### src/rtl/rr_arb_pkg.sv
// rr_arb_pkg: shared sizes and state encoding for the round-robin decode arbiter
package rr_arb_pkg;
  localparam int N_REQ = 8;
  localparam int IDX_W = 3;
  typedef enum logic {ST_IDLE, ST_GRANT} state_t;
endpackage

### src/rtl/decoder3to8.sv
// decoder3to8: binary select to one-hot output
module decoder3to8 (
  input  logic [2:0] sel,
  output logic [7:0] Y
);
  assign Y = 8'd1 << sel;
endmodule

### src/rtl/rr_decode_arbiter.sv
// rr_decode_arbiter: 8-way round-robin arbiter with registered index, decoded grant and hold limit
module rr_decode_arbiter
  import rr_arb_pkg::*;
#(
  parameter int MAX_HOLD = 15,
  parameter int HCW = (MAX_HOLD == 0) ? 1 : $clog2(MAX_HOLD + 1)
) (
  input  logic             clk,
  input  logic             rst,
  input  logic [N_REQ-1:0] req,
  input  logic             done,
  output logic [N_REQ-1:0] grant,
  output logic             grant_valid,
  output logic [IDX_W-1:0] grant_idx,
  output logic             timeout
);
  state_t state, state_n;
  logic [IDX_W-1:0] ptr, ptr_n, idx_n;
  logic [HCW-1:0] hold_cnt, cnt_n;
  logic [N_REQ-1:0] dec;
  logic to_n, rel_to, rel;
  // Scan downward so the lowest offset from ptr is written last and wins.
  function automatic logic [IDX_W-1:0] rr_pick(input logic [N_REQ-1:0] r, input logic [IDX_W-1:0] p);
    logic [IDX_W-1:0] w;
    w = '0;
    for (int k = N_REQ - 1; k >= 0; k--)
      if (r[p + IDX_W'(k)]) w = p + IDX_W'(k);
    return w;
  endfunction
  assign rel_to = (MAX_HOLD != 0) && (hold_cnt == HCW'(MAX_HOLD - 1));
  assign rel = done || !req[grant_idx] || rel_to;
  always_comb begin
    state_n = state;
    idx_n = grant_idx;
    ptr_n = ptr;
    cnt_n = hold_cnt;
    to_n = 1'b0;
    if (state == ST_IDLE) begin
      if (|req) begin
        state_n = ST_GRANT;
        idx_n = rr_pick(req, ptr);
        cnt_n = '0;
      end
    end else if (rel) begin
      state_n = ST_IDLE;
      ptr_n = grant_idx + 3'd1;
      to_n = rel_to && !done && req[grant_idx];
    end else begin
      cnt_n = (hold_cnt == HCW'(MAX_HOLD)) ? hold_cnt : hold_cnt + 1'b1;
    end
  end
  always_ff @(posedge clk) begin
    if (rst) begin
      state <= ST_IDLE;
      grant_idx <= '0;
      ptr <= '0;
      hold_cnt <= '0;
      timeout <= 1'b0;
    end else begin
      state <= state_n;
      grant_idx <= idx_n;
      ptr <= ptr_n;
      hold_cnt <= cnt_n;
      timeout <= to_n;
    end
  end
  decoder3to8 u_dec (.sel(grant_idx), .Y(dec));
  assign grant_valid = (state == ST_GRANT);
  assign grant = dec & {N_REQ{grant_valid}};
endmodule

### config.mk
export PLATFORM = ihp-sg13g2
export DESIGN_NAME = rr_decode_arbiter
export DESIGN_NICKNAME = d
export VERILOG_FILES = /design/src/rtl/rr_arb_pkg.sv /design/src/rtl/decoder3to8.sv /design/src/rtl/rr_decode_arbiter.sv
export SDC_FILE = /design/constraint.sdc
export NUM_CORES = 1
export LEC_CHECK = 0
export ABC_AREA = 1
export CORE_UTILIZATION = 65
export DETAILED_ROUTE_END_ITERATION = 8
export DONT_BUFFER_PORTS = 1
export PLACE_DENSITY = 0.8
export SETUP_SLACK_MARGIN = 0.05
export SLEW_MARGIN = 20
export SYNTH_ARGS = -nofsm -noshare
export SYNTH_HDL_FRONTEND = slang
export SYNTH_SLANG_ARGS = --single-unit
### constraint.sdc
create_clock -name clk -period 4 [get_ports clk]
set_clock_uncertainty 0.05 [all_clocks]
set_input_delay 0.4 -clock clk [delete_from_list [all_inputs] [get_ports clk]]
set_output_delay 0.4 -clock clk [all_outputs]
set_load 0.02 [all_outputs]
==> results of run 1 <==
==> registers in the layout (all words and copies together), names as in the netlist <==
register	cells
grant_idx	3
grant_valid	1
hold_cnt	4
ptr	3
timeout	1
==> path summary, 6_finish.rpt <==
kind,start,endpoint
worst max-delay path,ptr[0],grant_idx[1]
worst min-delay path,rst,grant_valid
worst max register to register,ptr[0],grant_idx[1]
worst min register to register,hold_cnt[3],hold_cnt[3]
==> synth_stat cells, types with 3 or more instances <==
cell | instances | share of area
a21oi_1 | 18 | 0.065
dfrbpq_1 | 12 | 0.23
inv_1 | 27 | 0.058
inv_2 | 3 | 0.0086
nand2_1 | 60 | 0.17
nand2_2 | 9 | 0.039
nand2b_1 | 3 | 0.011
nand3_1 | 21 | 0.076
nor2_1 | 39 | 0.11
nor4_1 | 5 | 0.022
o21ai_1 | 15 | 0.054
xnor2_1 | 7 | 0.040
==> per-layer routing <==
| metal | wire [microns] | up-vias |
|---|---|---|
| Metal5 | 0 | - |
| Metal4 | 475 | 0 |
| Metal3 | 2410 | 86 |
| Metal2 | 2380 | 673 |
| Metal1 | - | 770 |
==> worst register-to-register path, stage delays in order, from the launching register on <==
cell and delay, ns:
dfrbpq_1 0.23, buf_1 0.16, buf_1 0.20, xnor2_1 0.26, nand2_1 0.17, nand3_1 0.09, o21ai_1 0.10, a21oi_1 0.11
nand2_2 0.07, nand2_2 0.04, nand2_2 0.04, nand2_2 0.04, nand2_2 0.04, a21oi_2 0.06
==> logic make-up (layout without fill, tap and decap cells) <==
kind of cell | Yosys count | after routing | synth area share
buffers and inverters | 34 | 37 | 0.122
AO/OA/AOI/OAI | 35 | 35 | 0.130
XOR/XNOR | 8 | 8 | 0.0460
other | 1 | 12 | 0.00288
AND/OR/NAND/NOR | 145 | 145 | 0.466
flip-flops | 12 | 12 | 0.233
==> power groups by stage <==
stage / registers, mW / clock network, mW / logic [mW]
floorplan: 0.196 / 0 / 0.221
global placement: 0.202 / 0 / 0.241
detailed placement: 0.202 / 0 / 0.249
CTS: 0.199 / 0.0397 / 0.250
global route: 0.201 / 0.0439 / 0.285
finish: 0.199 / 0.0384 / 0.254
==> per-stage QoR <==
step / total power [mW] / hold slack, ns
floorplan: 0.417 / 0.225
detailed placement: 0.451 / 0.242
CTS: 0.489 / 0.220
global placement: 0.443 / 0.243
global route: 0.530 / 0.204
finish: 0.492 / 0.225
==> cell type report <==
class	count	share of cell area
clock buffer	3	0.0108
sequential	12	0.233
multi-input combinational	188	0.643
tie	12	0.0346
inverter	30	0.0670
timing repair buffer	4	0.0115
==> summary.txt, run 1 <==
Run status
  • Outcome: finished, final reports clean

STA
  • Maximum clock frequency: 561 MHz
  • Total negative slack for setup checks: 0 ns
  • Final Critical Period: 1.78 ns
  • Final Hold Viols: 0
  • Share of the clock period used by the worst path after layout: 0.446
  • RSZ-0062 raised after global routing: no
  • Final setup vio count: 0
  • Number of slew-limit violations in the final report: 0
  • Slew HR: 0.889
  • Transition time at the pin with the least slew margin: 0.277 ns
  • Max-fanout violation count: 0
  • Setup slack after layout: 2.22 ns

Clocking
  • Clock-pin slew of the registers on the worst-case setup and hold paths: ~0.070 ns
  • Root buffer selected by CTS: buf_2
  • Hold-fix buffers, CTS: 0
  • Number of buffers inserted to repair setup after CTS: 0
  • Source-to-sink clock delay at the later pin of the worst-skew pair: 0.17 ns
  • CTS tree: built
  • H-tree depth: 1
  • Number of buffers created by CTS: 3
  • CTS resizes: 0
  • CTS max path bufs: 2
  • Number of clock sinks: 12

Yosys
  • Number of register bits inferred by synthesis: 12
  • Synthesized area: 0.00252 sq mm
  • Most used DFF post-synth: dfrbpq_1
  • Warning count from the yosys run: 1
  • Syn Area/Cell: 10.7 sq um
  • Cells after Synth: around 240
  • Fraction of the yosys area taken by sequential cells: 0.233
  • Count of unique library cells instantiated by Yosys: 22

Pwr
  • Switch Pwr: 0.212 mW
  • Total internal power: 0.280 mW
  • Leakage power: 85.1 nW
  • Sequential cell fraction of total power: 0.405
  • Pwr dens: 195 mW/mm^2
  • Switching Fraction: 0.430
  • Combinational cell fraction of total power: 0.517
  • Clock power frac: 0.078
  • Maximum vdd drop: 2230 uV

Worst setup path
  • Crit Path Max Fanout: 8
  • Critical path cell sequence: buf_1, buf_1, xnor2_1, nand2_1, nand3_1, o21ai_1, a21oi_1, nand2_2, nand2_2, nand2_2, nand2_2, nand2_2, a21oi_2
  • Critical path arrival: between 1.5 and 2 ns
  • Number of buffers and inverters on the critical path: 2
  • Setup CP Type: flip-flop to flip-flop
  • WP depth: 13
  • Worst reg-to-reg path cell count: 13
  • Cell with the biggest individual delay on the critical path: xnor2_1
  • Crit-path leading delay family: simple AND/OR/NAND/NOR gates
  • Kind of capture point of the worst setup path: flip-flop
  • Critical path's most frequent cell: nand2_2
  • Peak per-stage delay on the critical path: 0.26 ns
  • Internal reg-to-reg setup slack: approximately 2.2 ns
  • Nature of the critical path startpoint: flip-flop
  • Req. time, crit path: approximately 4.0 ns

Finish
  • Post-Layout Cell Count: 249
  • Sequential standard cell area: approximately 590 sq um
  • Antenna Diode Count: 0
  • Commonest non-fill, non-tap cells in the layout: 60 x nand2_1, 39 x nor2_1, 27 x inv_1, 21 x nand3_1, 18 x a21oi_1
  • Multi-input gate area in the final layout: around 0.0016 sq mm
  • Final core area utilization: 0.673
  • Fillers: 206
  • Leading cell type in the layout, fill and taps excluded: nand2_1
  • Post-synthesis to final-layout area growth: -0.0720%
  • Share of final-layout standard cells stronger than drive strength 1: 0.0803
  • Final net count: between 200 and 300
  • Final Instance Area: between 0.002 and 0.003 sq mm

Detailed routing
  • Wire length per cell: 21.1 microns
  • First-iteration detailed-routing DRC count: 91
  • Detailed Routing Iterations Pass 1: 4
  • Via count: 1529
  • Residual DRC count: 0
  • Final antenna-violating net count: 0
  • Drt total wl: 5.26 mm
  • Detail-routed via count per cell: just over 6

Global routing
  • Antenna violations before repair: 0
  • Metal3 Track Usage GR: 0.127
  • Maximum number of pins on one net before global-route repair: 9
  • Metal2 global-route usage: 0.209
  • Most utilized layer in the global route result: Metal2
  • Global-route usage over all layers: 0.0821
  • Sum of overflow across all layers after global routing: 0
  • Global-route wire length before repair: 8.56 mm
  • Number of global-route vias before repair: 1473
  • Metal4 capacity usage during global routing: 0.00318

Die
  • Total die area: around 0.0095 sq mm
  • Area of the core region: 0.00374 sq mm
  • # rows: 16
  • I/O pins: 24
  • Die height: 97.3 microns
  • Horiz. Die Dim: 97.3 microns
  • Tap cells: 0
  • Starting density of the core: 0.673

Hold path
  • Hold Path Class: input port to flip-flop
  • Depth of the worst hold-timing path: 1

Placement
  • GPL Wtd Cong: 0.461
  • # placed instances: 246
  • Number of port buffers: 0
  • HPWL after DPL: 4.43 mm
  • Cell area reported after detailed placement: 0.00249 sq mm
  • Place WS: 2.27 ns

Run
  • Max-capacitance violation count: 0
(Power assumes the default switching activity.)
==> run 2, diff against run 1 <==
--- a/config.mk
+++ b/config.mk
@@ -6,10 +6,10 @@
 export NUM_CORES = 1
 export LEC_CHECK = 0
 export ABC_AREA = 1
-export CORE_UTILIZATION = 65
+export CORE_UTILIZATION = 58
 export DETAILED_ROUTE_END_ITERATION = 8
 export DONT_BUFFER_PORTS = 1
-export PLACE_DENSITY = 0.8
+export PLACE_DENSITY = 0.75
 export SETUP_SLACK_MARGIN = 0.05
 export SLEW_MARGIN = 20
 export SYNTH_ARGS = -nofsm -noshare
==> constraint.sdc (replaced) <==
create_clock -name clk -period 1.6 [get_ports clk]
set_clock_uncertainty 0.05 [all_clocks]
set_input_delay 0.16 -clock clk [delete_from_list [all_inputs] [get_ports clk]]
set_output_delay 0.16 -clock clk [all_outputs]
set_load 0.02 [all_outputs]
==> run 2 against run 1 <==
Sequential share of layout area fell by 0.91 points. Worst hold slack worse by 0.16 ns. Fmax increased by 27%. Critical path type unchanged. Highest routed layer is now Metal5.
==> summary.txt, run 2 (synthesis results as in run 1) <==
Detailed routing
  • Wire length per cell: around 18 microns
  • Detailed-routing wirelength on Metal2: around 2.9 mm
  • Routed wl Metal4: 187 microns
  • Residual DRC count: 0
  • Detail Route Metal3 WL: between 1.5 and 2 mm
  • Detailed Routing Iterations Pass 1: 4
  • Drt total wl: about 4.8 mm
  • Detail-routed via count per cell: 5.79
  • Final antenna-violating net count: 0
  • First-iteration detailed-routing DRC count: 107
  • Via count: 1510

Global routing
  • Maximum number of pins on one net before global-route repair: 9
  • Global-route usage over all layers: 0.0670
  • Number of global-route vias before repair: 1418
  • Sum of overflow across all layers after global routing: 0
  • Global-route wire length before repair: between 8 and 9 mm
  • Antenna violations before repair: 0

Finish
  • Multi-input gate area in the final layout: 0.00163 sq mm
  • Final net count: 274
  • Antenna Diode Count: 0
  • Commonest non-fill, non-tap cells in the layout: 56 x nand2_1, 39 x nor2_1, 27 x inv_1, 21 x nand3_1, 18 x a21oi_1
  • Register with the most flip-flops: hold_cnt
  • Final core area utilization: 0.629
  • Leading cell type in the layout, fill and taps excluded: nand2_1
  • Post-synthesis to final-layout area growth: 4.60%
  • Fillers: 256
  • Registers with the highest flip-flop counts: hold_cnt x4, grant_idx x3, ptr x3
  • Sequential standard cell area: 591 sq um
  • Max FFs per register: 4
  • Share of final-layout standard cells stronger than drive strength 1: 0.107
  • Post-Layout Cell Count: 261

Die
  • Starting density of the core: 0.601
  • Tap cells: 0
  • Die height: approximately 100 microns
  • Total die area: 0.0102 sq mm
  • # rows: 17
  • Horiz. Die Dim: 101 microns
  • Area of the core region: 0.00419 sq mm
  • I/O pins: 24

STA
  • RSZ-0062 raised after global routing: yes
  • Final setup vio count: 0
  • Number of slew-limit violations in the final report: 0
  • Transition time at the pin with the least slew margin: 0.247 ns
  • Total negative slack for setup checks: 0 ns
  • Slew HR: 0.901
  • Setup slack after layout: 0.193 ns
  • Maximum clock frequency: 711 MHz
  • Share of the clock period used by the worst path after layout: 0.880
  • Final Critical Period: 1.41 ns
  • Final Hold Viols: 0
  • Max-fanout violation count: 0

Hold path
  • Hold Path Class: input port to flip-flop

Clocking
  • Number of buffers created by CTS: 3
  • Number of clock sinks: 12
  • Clock-pin slew of the registers on the worst-case setup and hold paths: 0.06 ns
  • Root buffer selected by CTS: buf_2
  • Source-to-sink clock delay at the later pin of the worst-skew pair: 0.16 ns
  • CTS max path bufs: 2
  • CTS tree: built
  • H-tree depth: 1

Run
  • Max-capacitance violation count: 0

Worst setup path
  • Critical path cell sequence: buf_1, xnor2_1, nand3_1, nand2_2, inv_1, o21ai_1, a21oi_1, o21ai_1, nand2_1, a21oi_1
  • Peak per-stage delay on the critical path: 0.24 ns
  • Kind of capture point of the worst setup path: flip-flop
  • Critical path arrival: 1.40 ns
  • Nature of the critical path startpoint: flip-flop
  • Req. time, crit path: 1.59 ns
  • Crit Path Max Fanout: 7
  • Cell with the biggest individual delay on the critical path: dfrbpq_2
  • Setup CP Type: flip-flop to flip-flop

Pwr
  • Leakage power: 104 nW
  • Pwr dens: 474 mW/mm^2
  • Maximum vdd drop: 8980 uV

Placement
  • GPL Wtd Cong: 0.466
  • # placed instances: 252
  • Place WS: 0.107 ns
  • HPWL after DPL: 3.98 mm
  • Number of port buffers: 0

Run status
  • Outcome: finished, final reports clean
[run 2: critical path, delay by kind of cell (launching register included)]
family / cells / cell delay, ns
buffers and inverters: 2 / 0.19
and+or+nand+nor: 3 / 0.30
AOI/OAI and AO/OA: 4 / 0.36
DFF: 1 / 0.24
xor gates and xnor gates: 1 / 0.15
[run 2: layout make-up]
type / count / area share
Multi-Input combinational cell: 188 / 0.620
Sequential cell: 12 / 0.224
Inverter: 30 / 0.0640
Timing Repair Buffer: 16 / 0.0488
Tie cell: 12 / 0.0330
Clock buffer: 3 / 0.0103
[run 2: path summary, 6_finish.rpt]
check | end | cells after the start | start | slack [ns]
worst min register to register | hold_cnt[3] | 2 | hold_cnt[3] | 0.26
worst min-delay path | hold_cnt[1] | 3 | rst | 0.06
worst max-delay path | grant_idx[0] | 10 | ptr[1] | 0.19
worst max register to register | grant_idx[0] | 10 | ptr[1] | 0.19
[run 2: metrics by stage]
step / hold slack [ns] / area [sq um] / total power, mW
floorplan: 0.163 / 2600 / 1.04
global placement: 0.168 / 2540 / 1.13
detailed placement: 0.170 / 2540 / 1.13
CTS: 0.0610 / 2580 / 1.23
global route: 0.0536 / 2640 / 1.37
finish: 0.0635 / 2640 / 1.25
[run 2: report_power, final]
group | total (mW) | switching [mW] | internal, mW
Sequential | 0.491 | 0.0381 | 0.453
Clock | 0.0949 | 0.0573 | 0.0375
Combinational | 0.663 | 0.427 | 0.236
Total | 1.25 | 0.523 | 0.726
[run 2: per-layer routing]
metal | global-route usage | part of all wire | up-vias
Metal1 | - | - | 798
Metal2 | 0.201 | 0.61 | 669
Metal3 | 0.0816 | 0.35 | 41
Metal4 | 0.00284 | 0.039 | 2
Metal5 | 0 | 0.0031 | -
[run 2: repair_timing]
item,CTS,global route
resized for setup,0,7
setup buffers,0,5
hold buffers,1,0
endpoints found under the setup margin,0,7
endpoints found under the hold margin,3,0
==> run 3, diff against run 2 <==
--- a/config.mk
+++ b/config.mk
@@ -6,10 +6,10 @@
 export NUM_CORES = 1
 export LEC_CHECK = 0
 export ABC_AREA = 1
-export CORE_UTILIZATION = 58
+export CORE_UTILIZATION = 65
 export DETAILED_ROUTE_END_ITERATION = 8
 export DONT_BUFFER_PORTS = 1
-export PLACE_DENSITY = 0.75
+export PLACE_DENSITY = 0.8
 export SETUP_SLACK_MARGIN = 0.05
 export SLEW_MARGIN = 20
 export SYNTH_ARGS = -nofsm -noshare
==> constraint.sdc (replaced) <==
create_clock -name clk -period 1.63 [get_ports clk]
set_clock_uncertainty 0.05 [all_clocks]
set_input_delay 0.163 -clock clk [delete_from_list [all_inputs] [get_ports clk]]
set_output_delay 0.163 -clock clk [all_outputs]
set_load 0.02 [all_outputs]
==> run 3 against run 2 <==
Final area grew 0.14%. Largest cell class unchanged. Critical path type unchanged. Clock power is essentially flat. Via count grew 5.6%.
==> summary.txt, run 3 (synthesis results as in run 1) <==
Run status
  • Outcome: finished, final reports clean

Placement
  • Cell area reported after detailed placement: 0.00254 sq mm
  • GPL Wtd Cong: 0.505
  • Number of port buffers: 0
  • HPWL after DPL: 4.42 mm

Clocking
  • CTS max path bufs: 2
  • Number of clock sinks: 12
  • Number of buffers created by CTS: 3
  • Source-to-sink clock delay at the later pin of the worst-skew pair: about 0.17 ns
  • Root buffer selected by CTS: buf_2
  • H-tree depth: 1
  • Clock-pin slew of the registers on the worst-case setup and hold paths: 0.07 ns
  • CTS tree: built

Die
  • Tap cells: 0
  • Die height: 97.3 microns
  • Horiz. Die Dim: 97.3 microns
  • # rows: 16
  • Total die area: ~0.0095 sq mm
  • I/O pins: 24
  • Area of the core region: 0.00374 sq mm
  • Starting density of the core: 0.673

Detailed routing
  • Residual DRC count: 0
  • Detail-routed via count per cell: about 6.2
  • Via count: 1594
  • Drt total wl: between 5 and 6 mm
  • Detailed Routing Iterations Pass 1: 4
  • Final antenna-violating net count: 0
  • Wire length per cell: around 21 microns
  • First-iteration detailed-routing DRC count: 116

Finish
  • Final net count: 272
  • Final core area utilization: 0.705
  • Antenna Diode Count: 0
  • Registers with the highest flip-flop counts: hold_cnt x4, grant_idx x3, ptr x3
  • Register with the most flip-flops: hold_cnt
  • Max FFs per register: 4
  • Share of final-layout standard cells stronger than drive strength 1: 0.104
  • Commonest non-fill, non-tap cells in the layout: 58 x nand2_1, 39 x nor2_1, 26 x inv_1, 21 x nand3_1, 18 x a21oi_1
  • Post-synthesis to final-layout area growth: 4.75%
  • Final Instance Area: ~0.0026 sq mm
  • Leading cell type in the layout, fill and taps excluded: nand2_1

Pwr
  • Sequential cell fraction of total power: 0.387
  • Overall Power: 1.24 mW
  • Pwr dens: 471 mW/mm^2
  • Switch Pwr: 0.531 mW
  • Total internal power: roughly 0.7 mW
  • Leakage power: approximately 80 nW
  • Clock power frac: 0.076
  • Maximum vdd drop: 5660 uV
  • Switching Fraction: 0.427
  • Combinational cell fraction of total power: 0.537

Global routing
  • Global-route wire length before repair: 8.63 mm
  • Number of global-route vias before repair: 1508
  • Maximum number of pins on one net before global-route repair: 9
  • Sum of overflow across all layers after global routing: 0
  • Antenna violations before repair: 0
  • Global-route usage over all layers: 0.0813

Run
  • Max-capacitance violation count: 0

STA
  • Max-fanout violation count: 0
  • Number of slew-limit violations in the final report: 0
  • Slew HR: 0.893
  • Transition time at the pin with the least slew margin: 0.269 ns
  • RSZ-0062 raised after global routing: yes
  • Final Critical Period: roughly 1.5 ns
  • Final Hold Viols: 0
  • WHS: 0.0676 ns
  • Final setup vio count: 0
  • Share of the clock period used by the worst path after layout: 0.906
  • Maximum clock frequency: 677 MHz
  • Total negative slack for setup checks: 0 ns

Worst setup path
  • Req. time, crit path: roughly 1.6 ns
  • Critical path's most frequent cell: nand2_2
  • Nature of the critical path startpoint: flip-flop
  • Peak per-stage delay on the critical path: between 0.2 and 0.25 ns
  • Setup CP Type: flip-flop to flip-flop
  • Critical path cell sequence: buf_2, nor2_2, xnor2_1, buf_1, o21ai_1, a21oi_1, nand2_2, nand2_2, nand2_2, nand2_2, nand2_2, a21oi_2
  • Critical path arrival: 1.47 ns
  • Kind of capture point of the worst setup path: flip-flop
  • Crit Path Max Fanout: 7
  • Cell with the biggest individual delay on the critical path: dfrbpq_2

Hold path
  • Hold Path Class: input port to flip-flop
-- run 3: changes by cell type in the layout (fill, tap and decap cells not counted), sizes merged --
| cell | previous run | this run |
|---|---|---|
| buf | 18 | 15 |
| dlygate4sd3 | 1 | 2 |
-- run 3: timing repair --
item	4_1_cts	5_1_grt
hold buffers	1	1
hold endpoints to repair	2	1
setup buffers	0	4
setup endpoints to repair	0	5
gates resized for setup	0	5
-- run 3: worst paths after layout --
kind                    start            to  slack (ns)  cells past startpoint
setup / recovery       ptr[1]  grant_idx[1]        0.15                     12
hold / removal           done       timeout        0.07                      3
setup reg to reg       ptr[1]  grant_idx[1]        0.15                     12
hold reg to reg   hold_cnt[3]   hold_cnt[3]        0.26                      2
-- run 3: area by class of cell --
class,instances,area [sq um]
timing repair buffer,14,138
inverter,30,171
multi-input combinational,188,1630
clock buffer,3,27.2
tie,12,87.1
sequential,12,591
fill,189,1100
-- run 3: power by group through the flow --
stage          clock (mW)  combinational (mW)  sequential [mW]
6_report           0.0947               0.668            0.481
5_1_grt             0.111               0.744            0.483
4_1_cts            0.0984               0.639            0.478
3_5_place_dp            0               0.634            0.485
3_3_place_gp            0               0.614            0.485
2_1_floorplan           0               0.544            0.480
-- run 3: metrics by stage --
stage	setup slack, ns	cells
after global routing	0.0140	259
after detailed placement	0.104	250
after global placement	0.145	250
after floorplan	0.329	246
final	0.153	259
after CTS	0.0734	254
-- run 3: routing by layer --
metal / global-route usage / wire length (microns)
Metal4: 0 / 373
Metal2: 0.205 / 2610
Metal5: 0 / 0
Metal3: 0.130 / 2470
-- run 3: worst max-delay path: cells and delay by family, from the launching register on --
kind	cells	cell delay, ns
AO/OA/AOI/OAI	3	0.27
XOR/XNOR	1	0.19
buffers and inverters	2	0.27
AND/OR/NAND/NOR	6	0.33
flip-flops	1	0.24
